### config.mk
export PLATFORM = asap7
export DESIGN_NAME = seg7_scan_counter
export DESIGN_NICKNAME = d
export VERILOG_FILES = /design/src/rtl/seg7_scan_counter.sv
export SDC_FILE = /design/constraint.sdc
export NUM_CORES = 1
export LEC_CHECK = 0
export BUFFER_PORTS_ARGS = -buffer_cell BUFx4_ASAP7_75t_R
export CORE_MARGIN = 3
export CORE_UTILIZATION = 38
export CORNER = TC
export CTS_CLUSTER_DIAMETER = 30
export DETAILED_ROUTE_END_ITERATION = 8
export GPL_TIMING_DRIVEN = 0
export PLACE_DENSITY = 0.61
export SLEW_MARGIN = 20
export SYNTH_ARGS = -nofsm -noshare
export SYNTH_HDL_FRONTEND = slang
export SYNTH_SLANG_ARGS = --single-unit
export TNS_END_PERCENT = 10
### constraint.sdc
# times in ps, capacitances in fF
create_clock -name clk -period 370 [get_ports clk]
set_input_delay 18.5 -clock clk [delete_from_list [all_inputs] [get_ports clk]]
set_output_delay 18.5 -clock clk [all_outputs]
set_load 0.5 [all_outputs]
### src/rtl/seg7_scan_counter.sv
// seg7_scan_counter: prescaled up/down BCD counter with a time-multiplexed
// seven-segment display driver (one digit lit at a time, registered outputs).
// Optional feature: define SEG7_LZ_BLANK_EN to blank leading-zero digits
// (digit 0 is never blanked). Default build shows every digit's glyph.
module seg7_scan_counter #(
  parameter int NUM_DIGITS = 4,
  parameter int TICK_DIV   = 100,
  parameter int SCAN_DIV   = 16
) (
  input  logic                    clk,
  input  logic                    rst,
  input  logic                    en,
  input  logic                    up,
  output logic [4*NUM_DIGITS-1:0] count_bcd,
  output logic                    wrap,
  output logic [7:0]              seg,
  output logic [NUM_DIGITS-1:0]   dig_sel
);

  // Counter widths are clamped to 1 so divide-by-1 and single-digit builds stay legal
  localparam int PW = (TICK_DIV > 1) ? $clog2(TICK_DIV) : 1;
  localparam int SW = (SCAN_DIV > 1) ? $clog2(SCAN_DIV) : 1;
  localparam int IW = (NUM_DIGITS > 1) ? $clog2(NUM_DIGITS) : 1;

  localparam logic [PW-1:0] PRESC_LAST = PW'(TICK_DIV - 1);
  localparam logic [SW-1:0] SCAN_LAST  = SW'(SCAN_DIV - 1);
  localparam logic [IW-1:0] IDX_LAST   = IW'(NUM_DIGITS - 1);
  localparam logic [7:0]    GLYPH_ZERO = 8'b1111_1100;

  logic [PW-1:0]           presc_q, presc_d;
  logic [SW-1:0]           scan_q, scan_d;
  logic [IW-1:0]           idx_q, idx_d;
  logic [4*NUM_DIGITS-1:0] count_q, count_d;
  logic                    wrap_q, wrap_d;
  logic [7:0]              seg_q, seg_d;
  logic [NUM_DIGITS-1:0]   dig_sel_q, dig_sel_d;

  logic                    tick;
  logic                    scan_adv;
  logic [NUM_DIGITS:0]     carry_c;
  logic [3:0]              digit_q [NUM_DIGITS];

  // Segment pattern {a,b,c,d,e,f,g,dp}; non-BCD codes go dark
  function automatic logic [7:0] glyph(input logic [3:0] v);
    case (v)
      4'd0:    glyph = 8'b1111_1100;
      4'd1:    glyph = 8'b0110_0000;
      4'd2:    glyph = 8'b1101_1010;
      4'd3:    glyph = 8'b1111_0010;
      4'd4:    glyph = 8'b0110_0110;
      4'd5:    glyph = 8'b1011_0110;
      4'd6:    glyph = 8'b1011_1110;
      4'd7:    glyph = 8'b1110_0000;
      4'd8:    glyph = 8'b1111_1110;
      4'd9:    glyph = 8'b1110_0110;
      default: glyph = 8'b0000_0000;
    endcase
  endfunction

  // Unpack the count into per-digit nibbles
  generate
    for (genvar gi = 0; gi < NUM_DIGITS; gi++) begin : g_digit
      assign digit_q[gi] = count_q[4*gi +: 4];
    end
  endgenerate

  // Prescaler: free-runs only while enabled, tick on its last state
  always_comb begin
    tick    = en && (presc_q == PRESC_LAST);
    presc_d = presc_q;
    if (en) begin
      presc_d = tick ? '0 : presc_q + 1'b1;
    end
  end

  // BCD ripple: carry/borrow walks up through the digits in one cycle
  always_comb begin
    count_d    = count_q;
    carry_c    = '0;
    carry_c[0] = tick;
    for (int k = 0; k < NUM_DIGITS; k++) begin
      if (carry_c[k]) begin
        if (up) begin
          if (digit_q[k] >= 4'd9) begin
            count_d[4*k +: 4] = 4'd0;
            carry_c[k+1]      = 1'b1;
          end else begin
            count_d[4*k +: 4] = digit_q[k] + 4'd1;
          end
        end else begin
          if (digit_q[k] == 4'd0) begin
            count_d[4*k +: 4] = 4'd9;
            carry_c[k+1]      = 1'b1;
          end else if (digit_q[k] > 4'd9) begin
            count_d[4*k +: 4] = 4'd9;
          end else begin
            count_d[4*k +: 4] = digit_q[k] - 4'd1;
          end
        end
      end
    end
    wrap_d = carry_c[NUM_DIGITS];
  end

  // Scan divider and digit index rotate regardless of en
  always_comb begin
    scan_adv = (scan_q == SCAN_LAST);
    scan_d   = scan_adv ? '0 : scan_q + 1'b1;
    idx_d    = idx_q;
    if (scan_adv) begin
      idx_d = (idx_q == IDX_LAST) ? '0 : idx_q + 1'b1;
    end
  end

`ifdef SEG7_LZ_BLANK_EN
  logic [NUM_DIGITS-1:0] lead_zero;

  // lead_zero[k]: digit k and everything above it are zero
  always_comb begin
    lead_zero[NUM_DIGITS-1] = (digit_q[NUM_DIGITS-1] == 4'd0);
    for (int k = NUM_DIGITS - 2; k >= 0; k--) begin
      lead_zero[k] = lead_zero[k+1] && (digit_q[k] == 4'd0);
    end
  end

  // Display decode with leading-zero blanking (digit 0 always shown)
  always_comb begin
    seg_d = glyph(digit_q[idx_q]);
    if ((idx_q != '0) && lead_zero[idx_q]) begin
      seg_d = 8'b0000_0000;
    end
    for (int k = 0; k < NUM_DIGITS; k++) begin
      dig_sel_d[k] = (idx_q == IW'(k));
    end
  end
`else
  // Display decode: glyph of the currently indexed digit, one-hot select
  always_comb begin
    seg_d = glyph(digit_q[idx_q]);
    for (int k = 0; k < NUM_DIGITS; k++) begin
      dig_sel_d[k] = (idx_q == IW'(k));
    end
  end
`endif

  // State registers; reset overrides any pending tick, scan step or wrap
  always_ff @(posedge clk) begin
    if (rst) begin
      presc_q   <= '0;
      scan_q    <= '0;
      idx_q     <= '0;
      count_q   <= '0;
      wrap_q    <= 1'b0;
      seg_q     <= GLYPH_ZERO;
      dig_sel_q <= NUM_DIGITS'(1);
    end else begin
      presc_q   <= presc_d;
      scan_q    <= scan_d;
      idx_q     <= idx_d;
      count_q   <= count_d;
      wrap_q    <= wrap_d;
      seg_q     <= seg_d;
      dig_sel_q <= dig_sel_d;
    end
  end

  assign count_bcd = count_q;
  assign wrap      = wrap_q;
  assign seg       = seg_q;
  assign dig_sel   = dig_sel_q;

endmodule

Word-level counts from Yosys, hierarchy flattened
Memories as Yosys holds them, arrays and structs flattened. A register that Yosys moved wholly into a read port is not among the register bits.
Index checks and enable logic that the tools add are counted.

operators by class
  reduce and logical (&&, ||, !) cells = 8
  $lt $le $gt $ge = 9
  bitwise operators = 2
  equality and inequality tests = 5
  multiplexer cells = 36
  add/sub/neg operators = 11

operators with widths
  kind                 number
  $mux 4               18
  $add 4x1->4 const B  5
  $ge 4x4->1 const B   4
  $gt 4x4->1 const B   4
  $logic_not 4->1      4
  $sub 4x1->4 const B  4
  $mux 1               15
  $bmux 4 s2           1
  $add 7x1->7 const B  1
  $eq 7x7->1 const B   1
  $mux 7               1
  $eq 2x2->1 const B   2
  $eq 4x4->1 const B   1
  $reduce_or 2->1      2
  $ge 3x3->1 const B   1
  $not 2->3            1
  $add 2x1->2 const B  1
  $eq 2x1->1 const B   1
  $logic_not 2->1      1
  $mux 2               1
  $logic_and 1x1->1    1
  $not 1->1            1

word-level totals
  flip-flop bits (word level) = 42
  memories = 1
  output and inout bits = 29
  bits of input ports = 4
  logic and storage cells = 82
  ROM bits = 112

memory list
  memory           depth  bits a word  read ports  clocked after Yosys merged registers in  write ports  line  source
  (no name shown)  16     7            1           1                                        0            45    case (v)

Longest topological paths before layout
Gate-level depths: netlist (run 1).

  word-level depth = 8
  gate-level depth with buffers = 7
  gate-level depth less buffers = 6

Worst setup path before layout (run 1)
No wires, ideal clock.

  path type = register to register
  from = register count_q[6] (netlist: count_bcd[6])
  to = register count_q[12] (netlist: count_bcd[12])
  stages on the path, launching flop included = 8
  data required time = 349.9 ps
  setup slack = 106.0 ps
  setup time = 20.1 ps
  clock period less this slack = 264.0 ps
  path buffers = 1
  data arrival time = 243.9 ps
  path through = DFFHQNx1 -> AND3x4 -> AND3x1 -> OA211x2 -> BUFx3 -> NAND2x2 -> AO21x1 -> OA211x2

on the way
  cells in the longest elaborated chain, start to end = 5
  elaborated cells on any way between the ends = 7
  classes of those cells = order compare: 1; mux: 5; reduce/logical: 1

ends and longest elaborated chain
  element                                        line    source
  from (decl)                                    33      logic [4*NUM_DIGITS-1:0] count_q, count_d;
  from (signal assigned)                         160     count_q <= count_d;
  $ge 4x4->1 or $logic_not 4->1 (tied branches)  84, 91
  $mux 1, on equally long branches               84, 91
  $mux 1 *                                       83      if (up) begin
  $mux 1 * (2 in series)                         82      if (carry_c[k]) begin

Every way passes the cells marked *; elsewhere a longest branch is shown, timed or not.
A chain may end at the register's enable or synchronous reset.

Final worst setup path (run 1)
Ends and elaborated chain as after synthesis.

==> results.py, run 1 <==
metrics = {
    "setup_path": {
        "cp_data_arrival_time_ps": 329,
        "crit_fanout": 9,
        "worstPathRequired_ps": 413,
        "critPathKind": "reg -> reg",
        "crit_path_start_kind": "flop",
        "critPathCaptureType": "flop",
    },
    "sta": {
        "fin_tns_setup_ps": 0,
        "fin_skew_ps": 5.41,
        "worst_pin_slew_ps": 66.6,
        "relSlewSlack": 0.792,
        "post-route-period-util": 0.774,
        "final_hold_viol_count": 0,
        "setup_viol": 0,
        "slew_violations": 0,
        "rsz0062_at_grt": "false",
        "min_period_ps": 286,
        "fin_ws_ps": 83.7,
        "max_freq_mhz": 3490,
    },
    "placement": {
        "dp_hpwl_um": 614,
        "port-buffer-count": 31,
        "dp_slack_ps": 89.3,
        "place_area_um2": 43.8,
        "place_congestion": 0.537,
    },
    "clock_tree": {
        "clkTransAtPathRegs_ps": 38,
        "numCtsBuffers": 5,
        "tritoncts": "done",
        "cts.repair.resized": 0,
        "root_buffer": "BUFx2",
        "htree_levels": 2,
        "max-clock-path-buffers": 2,
        "clock-sinks": 41,
        "insertion_delay_ps": 54,
    },
    "detailed_routing": {
        "num_vias": 2860,
        "drtPass1Iterations": 3,
        "drtIter0Drc": 65,
        "drt-total-wl_um": 801,
        "ant_nets": 0,
        "viasPerCell": 6.54,
        "drt-wirelength-per-cell_um": 1.83,
        "route.detailed.drc": 0,
    },
    "synthesis": {
        "ys_seq_area_frac": 0.310,
        "ys.flop_type": "DFFHQNx1",
        "yosys.area.top_type_share": 0.310,
        "syn_area_um2": 38.5,
        "yosys-top-cells-area": "DFFHQNx1 (31%), AO21x1 (7.7%), OA211x2 (7.0%)",
        "netlist_instances": 325,
        "yosysTopAreaCell": "DFFHQNx1",
        "synthArstFlopShare": 0,
        "yosys_warnings": 2,
        "syn_nets": 329,
        "yosysUniqueCellTypes": 38,
        "synth-seq-cells": 41,
        "syn_area_per_cell_um2": 0.119,
    },
    "floorplan": {
        "io_pins": 33,
        "die_x_um": 16.1,
        "coreArea_um2": 97.6,
        "initial_core_util": 0.395,
        "rows": 36,
        "die_h_um": 16.1,
        "die_area_um2": 258,
    },
    "final_layout": {
        "drive_gt1_frac": 0.397,
        "layout-area-overhead-vs-synth_pct": 15.7,
        "fin_util": 0.457,
        "final_common_cell": "DFFHQNx1",
        "diodes": 0,
        "final_nets": 369,
        "final_cell_area_um2": 44.6,
        "final_cell_mix": "DFFHQNx1 (41), AO21x1 (34), BUFx4 (31)",
    },
    "grt": {
        "grt_pass1_wl_um": 1270,
        "track_usage": 0.0363,
        "grt-ovfl-total": 0,
        "grt_start_max_net_pins": 13,
        "grt_pass1_vias": 2530,
    },
    "status": {
        "status": "completed",
    },
    "power_and_ir_drop": {
        "powerDensity_mw_per_mm2": 4940,
        "finalPower_w": 0.000220,
        "leakagePower_nw": 48.9,
        "ir_drop_uv": 1290,
    },
    "worst_hold_path": {
        "min_path_type": "in -> reg",
    },
    "flow_run": {
        "maxCapViolCount": 0,
    },
}
==> state kept, by name (all words and copies together) (netlist names) <==
name	count
count_bcd	16
presc_q	7
seg	7
dig_sel	4
scan_q	4
idx_q	2
wrap	1
==> where the power goes <==
| group | internal [W] | switching [W] | leakage [nW] |
|---|---|---|---|
| clock network | 0.0000263 | 0.0000431 | 0.725 |
| registers | 0.000132 | 0.00000139 | 8.95 |
| logic | 0.00000839 | 0.00000924 | 39.3 |
==> layer usage <==
metal | up-vias | global-route usage | wire [um] | share of wire
M7 | - | 0 | 0 | 0
M6 | 0 | 0 | 0 | 0
M5 | 0 | 0.00728 | 13 | 0.016
M4 | 18 | 0.0194 | 94 | 0.12
M3 | 125 | 0.0642 | 349 | 0.44
M2 | 1523 | 0.0863 | 343 | 0.43
M1 | 1194 | - | - | -
==> worst max-delay path, stage by stage, from the launching register on <==
cell and delay [ps]:
DFFHQNx1 78, AND3x4 45, AND3x1 18, OA211x2 32, BUFx3 29, NAND2x2 25
AO21x1 21, OA211x2 25
==> repair_timing <==
item,4_1_cts,5_1_grt
hold endpoints to repair,1,0
setup buffers,0,0
hold buffers,2,0
==> cell families after synthesis <==
group,count (synthesis),share of synthesized area
compound gates,95,0.266
xor+xnor,11,0.0458
buf+inv,62,0.0992
flops,41,0.310
other cells,1,0.00114
simple gates,115,0.277
==> cells in the mapped netlist (2+ instances only) <==
| library cell | number |
|---|---|
| NAND2x2 | 3 |
| AO32x1 | 2 |
| XNOR2x2 | 6 |
| DFFHQNx1 | 41 |
| AND3x1 | 25 |
| XOR2x2 | 5 |
| NOR2x1 | 15 |
| AO221x1 | 5 |
| AO22x1 | 2 |
| INVx2 | 9 |
| BUFx2 | 11 |
| BUFx3 | 7 |
| AOI211x1 | 2 |
| OAI21x1 | 11 |
| INVx1 | 30 |
| OR5x1 | 2 |
| AND2x2 | 10 |
| NAND2x1 | 24 |
| AND4x1 | 3 |
| BUFx6f | 2 |
| OA21x2 | 14 |
| OR2x2 | 8 |
| OA211x2 | 23 |
| AO21x1 | 34 |
| OR3x1 | 18 |
==> metrics by stage <==
step | hold slack, ps | std cells
global placement | 51.2 | 428
CTS | 5.05 | 437
detailed placement | 51.2 | 428
global route | 3.03 | 437
finish | 6.25 | 437
floorplan | 26.6 | 325
==> path summary, 6_finish.rpt <==
path | startpoint | end | slack (ps) | cells after the start
worst min-delay path | en | presc_q[1] | 6 | 3
worst min register to register | scan_q[3] | scan_q[3] | 64 | 2
worst max-delay path | count_bcd[6] | count_bcd[12] | 84 | 7
worst max register to register | count_bcd[6] | count_bcd[12] | 84 | 7
==> area by class of cell <==
| cell class | count | area [um^2] |
|---|---|---|
| clock inverters | 1 | 0.0729 |
| multi-input cells | 221 | 22.7 |
| flip-flops and latches | 41 | 12.0 |
| tie cells | 1 | 0.0437 |
| well taps | 72 | 2.10 |
| clock buffers | 6 | 0.569 |
| repair buffers | 33 | 3.31 |
| inverters | 41 | 2.00 |
| fillers | 541 | 53.1 |
| plain buffers | 21 | 1.82 |
No activity file was read; power rests on OpenSTA's default activity.
==> run 2, diff against run 1 <==
--- a/config.mk
+++ b/config.mk
@@ -12,7 +12,7 @@
 export CTS_CLUSTER_DIAMETER = 30
 export DETAILED_ROUTE_END_ITERATION = 8
 export GPL_TIMING_DRIVEN = 0
-export PLACE_DENSITY = 0.61
+export PLACE_DENSITY = 0.63
 export SLEW_MARGIN = 20
 export SYNTH_ARGS = -nofsm -noshare
 export SYNTH_HDL_FRONTEND = slang
==> constraint.sdc (replaced) <==
# times in ps, capacitances in fF
create_clock -name clk -period 230 [get_ports clk]
set_input_delay 11.5 -clock clk [delete_from_list [all_inputs] [get_ports clk]]
set_output_delay 11.5 -clock clk [all_outputs]
set_load 0.5 [all_outputs]
==> run 2 against run 1 <==
The flow now finishes with violations (setup timing). First-iteration DRC count rose by 23%. Final cell count increased by 4.8%. Clock skew grew 1.7 ps. Register-to-register slack got worse by 120 ps. Maximum frequency grew 6.3%. Die area stayed put. Sequential share of layout area fell by 1.6 points. Highest routed layer unchanged. Critical path type unchanged. Critical path depth unchanged. Hold slack better by 4.3 ps. Sequential power rose by 61%.
==> results.py, run 2 (synthesized netlist as in run 1, its figures left out) <==
metrics = {
    "detailed_routing": {
        "drtPass1Iterations": 4,
        "viasPerCell": 6.56,
        "route.detailed.drc": 0,
        "num_vias": 3004,
        "drt-wirelength-per-cell_um": 1.84,
        "drtIter0Drc": 80,
        "ant_nets": 0,
        "drt-total-wl_um": 845,
    },
    "placement": {
        "dp_slack_ps": -47.8,
        "dp_hpwl_um": 621,
        "place_congestion": 0.529,
        "port-buffer-count": 31,
        "place_area_um2": 44.0,
    },
    "setup_path": {
        "crit_chain": "AND3x4 > AND3x1 > OA211x2 > BUFx6f > NAND2x2 > AO21x1 > OA211x2",
        "worstPathRequired_ps": 272,
        "critPathCaptureType": "flop",
        "critPathKind": "reg -> reg",
        "r2r_cells": 7,
        "crit_fanout": 8,
        "crit_path_start_kind": "flop",
        "slowest_delay_ps": 75,
        "cp_data_arrival_time_ps": 311,
        "worst_path_max_delay_cell": "DFFHQNx1",
        "path_common_cell": "OA211x2",
    },
    "final_layout": {
        "drive_gt1_frac": 0.451,
        "fillers": 509,
        "diodes": 0,
        "layout-area-overhead-vs-synth_pct": 23.4,
        "final_nets": 390,
        "largest_reg_flops": 16,
        "final_cell_mix": "DFFHQNx1 (40), AO21x1 (33), BUFx4 (31)",
        "final_common_cell": "DFFHQNx1",
        "final_cell_area_um2": 47.5,
    },
    "clock_tree": {
        "insertion_delay_ps": 56,
        "tritoncts": "done",
        "clkTransAtPathRegs_ps": 41,
        "numCtsBuffers": 5,
        "htree_levels": 2,
        "max-clock-path-buffers": 2,
        "root_buffer": "BUFx2",
        "clock-sinks": 41,
    },
    "sta": {
        "fin_ws_ps": -39.5,
        "post-route-period-util": 1.17,
        "hold-worst-slack_ps": 10.6,
        "max_freq_mhz": 3710,
        "slew_violations": 0,
        "setup_viol": 21,
        "min_period_ps": 269,
        "worst_pin_slew_ps": 60.1,
        "relSlewSlack": 0.812,
        "fin_skew_ps": 7.15,
        "rsz0062_at_grt": "true",
        "final_hold_viol_count": 0,
    },
    "status": {
        "status": "finished with violations",
        "violations": "setup timing",
    },
    "power_and_ir_drop": {
        "powerDensity_mw_per_mm2": 8140,
        "leakagePower_nw": 55.6,
        "ir_drop_uv": 3110,
        "finalPower_w": 0.000387,
    },
    "worst_hold_path": {
        "min_path_type": "in -> reg",
        "worstHoldPathCells": 5,
    },
    "floorplan": {
        "die_h_um": 16.1,
        "rows": 36,
        "die_area_um2": 258,
        "io_pins": 33,
        "coreArea_um2": 97.6,
        "initial_core_util": 0.395,
        "die_x_um": 16.1,
    },
    "grt": {
        "grt_pass1_vias": 2642,
        "grt-ovfl-total": 0,
        "grt_start_max_net_pins": 13,
        "grt_pass1_wl_um": 1310,
        "track_usage": 0.0379,
    },
    "flow_run": {
        "maxCapViolCount": 0,
    },
}
run 2: changes by cell type in the layout (fill, tap and decap cells not counted), sizes merged:
| cell | previous run | this run |
|---|---|---|
| BUF | 60 | 82 |
| INV | 42 | 41 |
run 2: stage by stage:
step	utilization	setup TNS, ps	instances
4_1_cts	0.475	-545	450
6_report	0.487	-578	458
3_3_place_gp	0.450	-686	428
2_1_floorplan	-	-341	325
3_5_place_dp	0.450	-692	428
5_1_grt	0.487	-727	458
run 2: report_power, final:
part           switching (W)  internal (W)
Clock              0.0000693     0.0000731
Sequential        0.00000219      0.000212
Combinational      0.0000155     0.0000148
run 2: per-layer routing:
metal / global-route usage / wire length, um / part of all wire / vias to the layer above
M7: 0 / 0 / 0 / -
M6: 0 / 0 / 0 / 0
M5: 0.00667 / 14 / 0.017 / 0
M4: 0.0185 / 91 / 0.11 / 21
M3: 0.0721 / 390 / 0.46 / 156
M2: 0.0862 / 349 / 0.41 / 1591
M1: - / - / - / 1236
run 2: cell type report:
| cell class | count | area, um^2 | area share |
|---|---|---|---|
| well taps | 72 | 2.10 | 0.0442 |
| multi-input cells | 221 | 23.2 | 0.488 |
| inverters | 41 | 2.03 | 0.0427 |
| flip-flops and latches | 41 | 12.0 | 0.252 |
| plain buffers | 21 | 1.97 | 0.0414 |
| clock buffers | 7 | 0.919 | 0.0193 |
| repair buffers | 54 | 5.31 | 0.112 |
| tie cells | 1 | 0.0437 | 0.000921 |
run 2: worst max-delay path, delay by kind of cell, from the launching register on:
| kind | cells | cell delay (ps) |
|---|---|---|
| AOI/OAI and AO/OA | 3 | 78 |
| and+or+nand+nor | 3 | 76 |
| DFF | 1 | 75 |
| buffers and inverters | 1 | 23 |
run 2: repair_timing:
action,in CTS,in global routing
gates cloned,0,0
resized for setup,9,5
endpoints found under the setup margin,22,23
setup buffers,12,8
hold endpoints to repair,2,0
pin swaps,7,10
hold buffers,3,0
run 2: worst paths after layout:
path         slack, ps    startpoint             to
min                 11           rst     dig_sel[3]
min reg2reg         64     scan_q[3]      scan_q[3]
max reg2reg        -39  count_bcd[5]  count_bcd[12]
max                -39  count_bcd[5]  count_bcd[12]
==> run 3, diff against run 2 <==
--- a/config.mk
+++ b/config.mk
@@ -12,7 +12,7 @@
 export CTS_CLUSTER_DIAMETER = 30
 export DETAILED_ROUTE_END_ITERATION = 8
 export GPL_TIMING_DRIVEN = 0
-export PLACE_DENSITY = 0.63
+export PLACE_DENSITY = 0.61
 export SLEW_MARGIN = 20
 export SYNTH_ARGS = -nofsm -noshare
 export SYNTH_HDL_FRONTEND = slang
==> constraint.sdc (replaced) <==
# times in ps, capacitances in fF
create_clock -name clk -period 300 [get_ports clk]
set_input_delay 15 -clock clk [delete_from_list [all_inputs] [get_ports clk]]
set_output_delay 15 -clock clk [all_outputs]
set_load 0.5 [all_outputs]
==> run 3 against run 2 <==
The run now ends clean. Non-clock buffer count is 20 lower. Die area is the same. Wire length shrank 5.0%. Power decreased by 30%. Sequential share of layout area up 1.6 points. Worst setup slack better by 52 ps. Clock power shrank 40%. Utilization fell by 2.9 points. Count of clock-buffer cells in the layout shrank 1. Maximum frequency decreased by 6.3%. Critical path depth is the same. Critical endpoint unchanged.
==> results.py, run 3 (synthesized netlist as in run 1, its figures left out) <==
metrics = {
    "status": {
        "status": "completed",
    },
    "sta": {
        "fin_tns_setup_ps": 0,
        "max_freq_mhz": 3480,
        "min_period_ps": 288,
        "rsz0062_at_grt": "false",
        "final_hold_viol_count": 0,
        "worst_pin_slew_ps": 66.7,
        "slew_violations": 0,
        "fin_skew_ps": 5.81,
        "post-route-period-util": 0.959,
        "setup_viol": 0,
        "relSlewSlack": 0.792,
    },
    "clock_tree": {
        "numCtsBuffers": 5,
        "max-clock-path-buffers": 2,
        "root_buffer": "BUFx2",
        "tritoncts": "done",
        "cts.repair.resized": 0,
        "clock-sinks": 41,
        "insertion_delay_ps": 55,
        "clkTransAtPathRegs_ps": 39,
        "post-cts-setup-buffers": 0,
        "htree_levels": 2,
    },
    "placement": {
        "place_congestion": 0.537,
        "dp_cells": 428,
        "dp_hpwl_um": 614,
        "port-buffer-count": 31,
    },
    "grt": {
        "grt_pass1_vias": 2530,
        "grt_pass1_wl_um": 1270,
        "grt-ovfl-total": 0,
        "grt_start_max_net_pins": 13,
        "track_usage": 0.0363,
    },
    "detailed_routing": {
        "wl_m4_um": 95,
        "drt-total-wl_um": 803,
        "wl_m3_um": 348,
        "highest_layer": "M5",
        "viasPerCell": 6.55,
        "wl_m2_um": 342,
        "drtPass1Iterations": 4,
        "drt-wirelength-per-cell_um": 1.83,
        "ant_nets": 0,
        "drtIter0Drc": 91,
        "route.detailed.drc": 0,
        "num_vias": 2871,
    },
    "setup_path": {
        "critPathKind": "reg -> reg",
        "critPathCaptureType": "flop",
        "crit_fanout": 9,
        "worstPathRequired_ps": 343,
        "path_common_cell": "OA211x2",
        "crit_path_start_kind": "flop",
        "worst_path_max_delay_cell": "DFFHQNx1",
        "slowest_delay_ps": 78,
        "cp_data_arrival_time_ps": 331,
        "crit_chain": "AND3x4 > AND3x1 > OA211x2 > BUFx3 > NAND2x2 > AO21x1 > OA211x2",
        "reg2reg_slack_ps": 12,
    },
    "worst_hold_path": {
        "min_path_type": "in -> reg",
    },
    "final_layout": {
        "final_common_cell": "DFFHQNx1",
        "layout-area-overhead-vs-synth_pct": 15.9,
        "fillers": 543,
        "final_cell_mix": "DFFHQNx1 (41), AO21x1 (34), BUFx4 (31)",
        "drive_gt1_frac": 0.399,
        "register_area_um2": 12.0,
        "fin_cells": 438,
        "final_nets": 370,
        "largest_reg_flops": 16,
        "diodes": 0,
        "multiInputGateArea_um2": 22.7,
    },
    "power_and_ir_drop": {
        "leakagePower_nw": 49.0,
        "powerDensity_mw_per_mm2": 6090,
        "ir_drop_uv": 1580,
    },
    "floorplan": {
        "die_x_um": 16.1,
        "coreArea_um2": 97.6,
        "initial_core_util": 0.395,
        "die_area_um2": 258,
        "die_h_um": 16.1,
        "io_pins": 33,
        "rows": 36,
    },
    "flow_run": {
        "maxCapViolCount": 0,
    },
}
[run 3: changes by cell type in the layout (fill, tap and decap cells not counted), moves of 2 or more]
| cell | before | now |
|---|---|---|
| OR2x2 | 6 | 8 |
| OR2x6 | 2 | 0 |
| BUFx2 | 17 | 19 |
| NOR2x1 | 13 | 15 |
| INVx2 | 11 | 9 |
| INVx1 | 28 | 30 |
| BUFx3 | 24 | 7 |
| NOR2x2 | 2 | 0 |
| NAND2x1 | 22 | 24 |
| BUFx6f | 7 | 2 |
| NAND2x2 | 5 | 3 |
[run 3: final timing paths]
| path | from | end | cells after the start |
|---|---|---|---|
| setup / recovery | count_bcd[6] | count_bcd[12] | 7 |
| hold / removal | rst | dig_sel[3] | 5 |
| setup reg to reg | count_bcd[6] | count_bcd[12] | 7 |
| hold reg to reg | scan_q[3] | scan_q[3] | 2 |
[run 3: stage by stage]
stage | hold WS (ps) | power (W) | setup slack, ps | cell area, um^2 | utilization
2_1_floorplan | 23.1 | 0.000189 | 36.0 | 38.5 | -
3_3_place_gp | 47.7 | 0.000193 | 15.3 | 43.8 | 0.448
3_5_place_dp | 47.7 | 0.000193 | 19.3 | 43.8 | 0.448
4_1_cts | 1.55 | 0.000272 | 15.5 | 44.6 | 0.457
5_1_grt | 11.1 | 0.000278 | 6.13 | 44.6 | 0.457
6_report | 13.3 | 0.000272 | 12.3 | 44.6 | 0.457
[run 3: final cells by class]
type | count | area share
Inverter | 41 | 0.0447
Multi-Input combinational cell | 221 | 0.508
Timing Repair Buffer | 34 | 0.0758
Sequential cell | 41 | 0.268
Tap cell | 72 | 0.0470
Clock inverter | 1 | 0.00163
Tie cell | 1 | 0.000980
Buffer | 21 | 0.0408
Clock buffer | 6 | 0.0127
[run 3: layer usage]
metal | GRT usage | up-vias
M1 | - | 1196
M2 | 0.0863 | 1510
M3 | 0.0642 | 147
M4 | 0.0194 | 18
M5 | 0.00728 | 0
M6 | 0 | 0
M7 | 0 | -
[run 3: where the power goes]
group | switching [W] | internal (W)
logic | 0.0000114 | 0.0000105
clock network | 0.0000532 | 0.0000324
registers | 0.00000172 | 0.000162
total | 0.0000664 | 0.000205
[run 3: timing repair]
item / CTS / global route
hold endpoints to repair: 1 / 1
endpoints found under the setup margin: 0 / 0
hold buffers: 2 / 1
[run 3: worst max-delay path, delay by kind of cell, from the launching register on]
| family | cells | cell delay (ps) |
|---|---|---|
| simple gates | 3 | 88 |
| compound gates | 3 | 77 |
| flops | 1 | 78 |
| buf+inv | 1 | 29 |
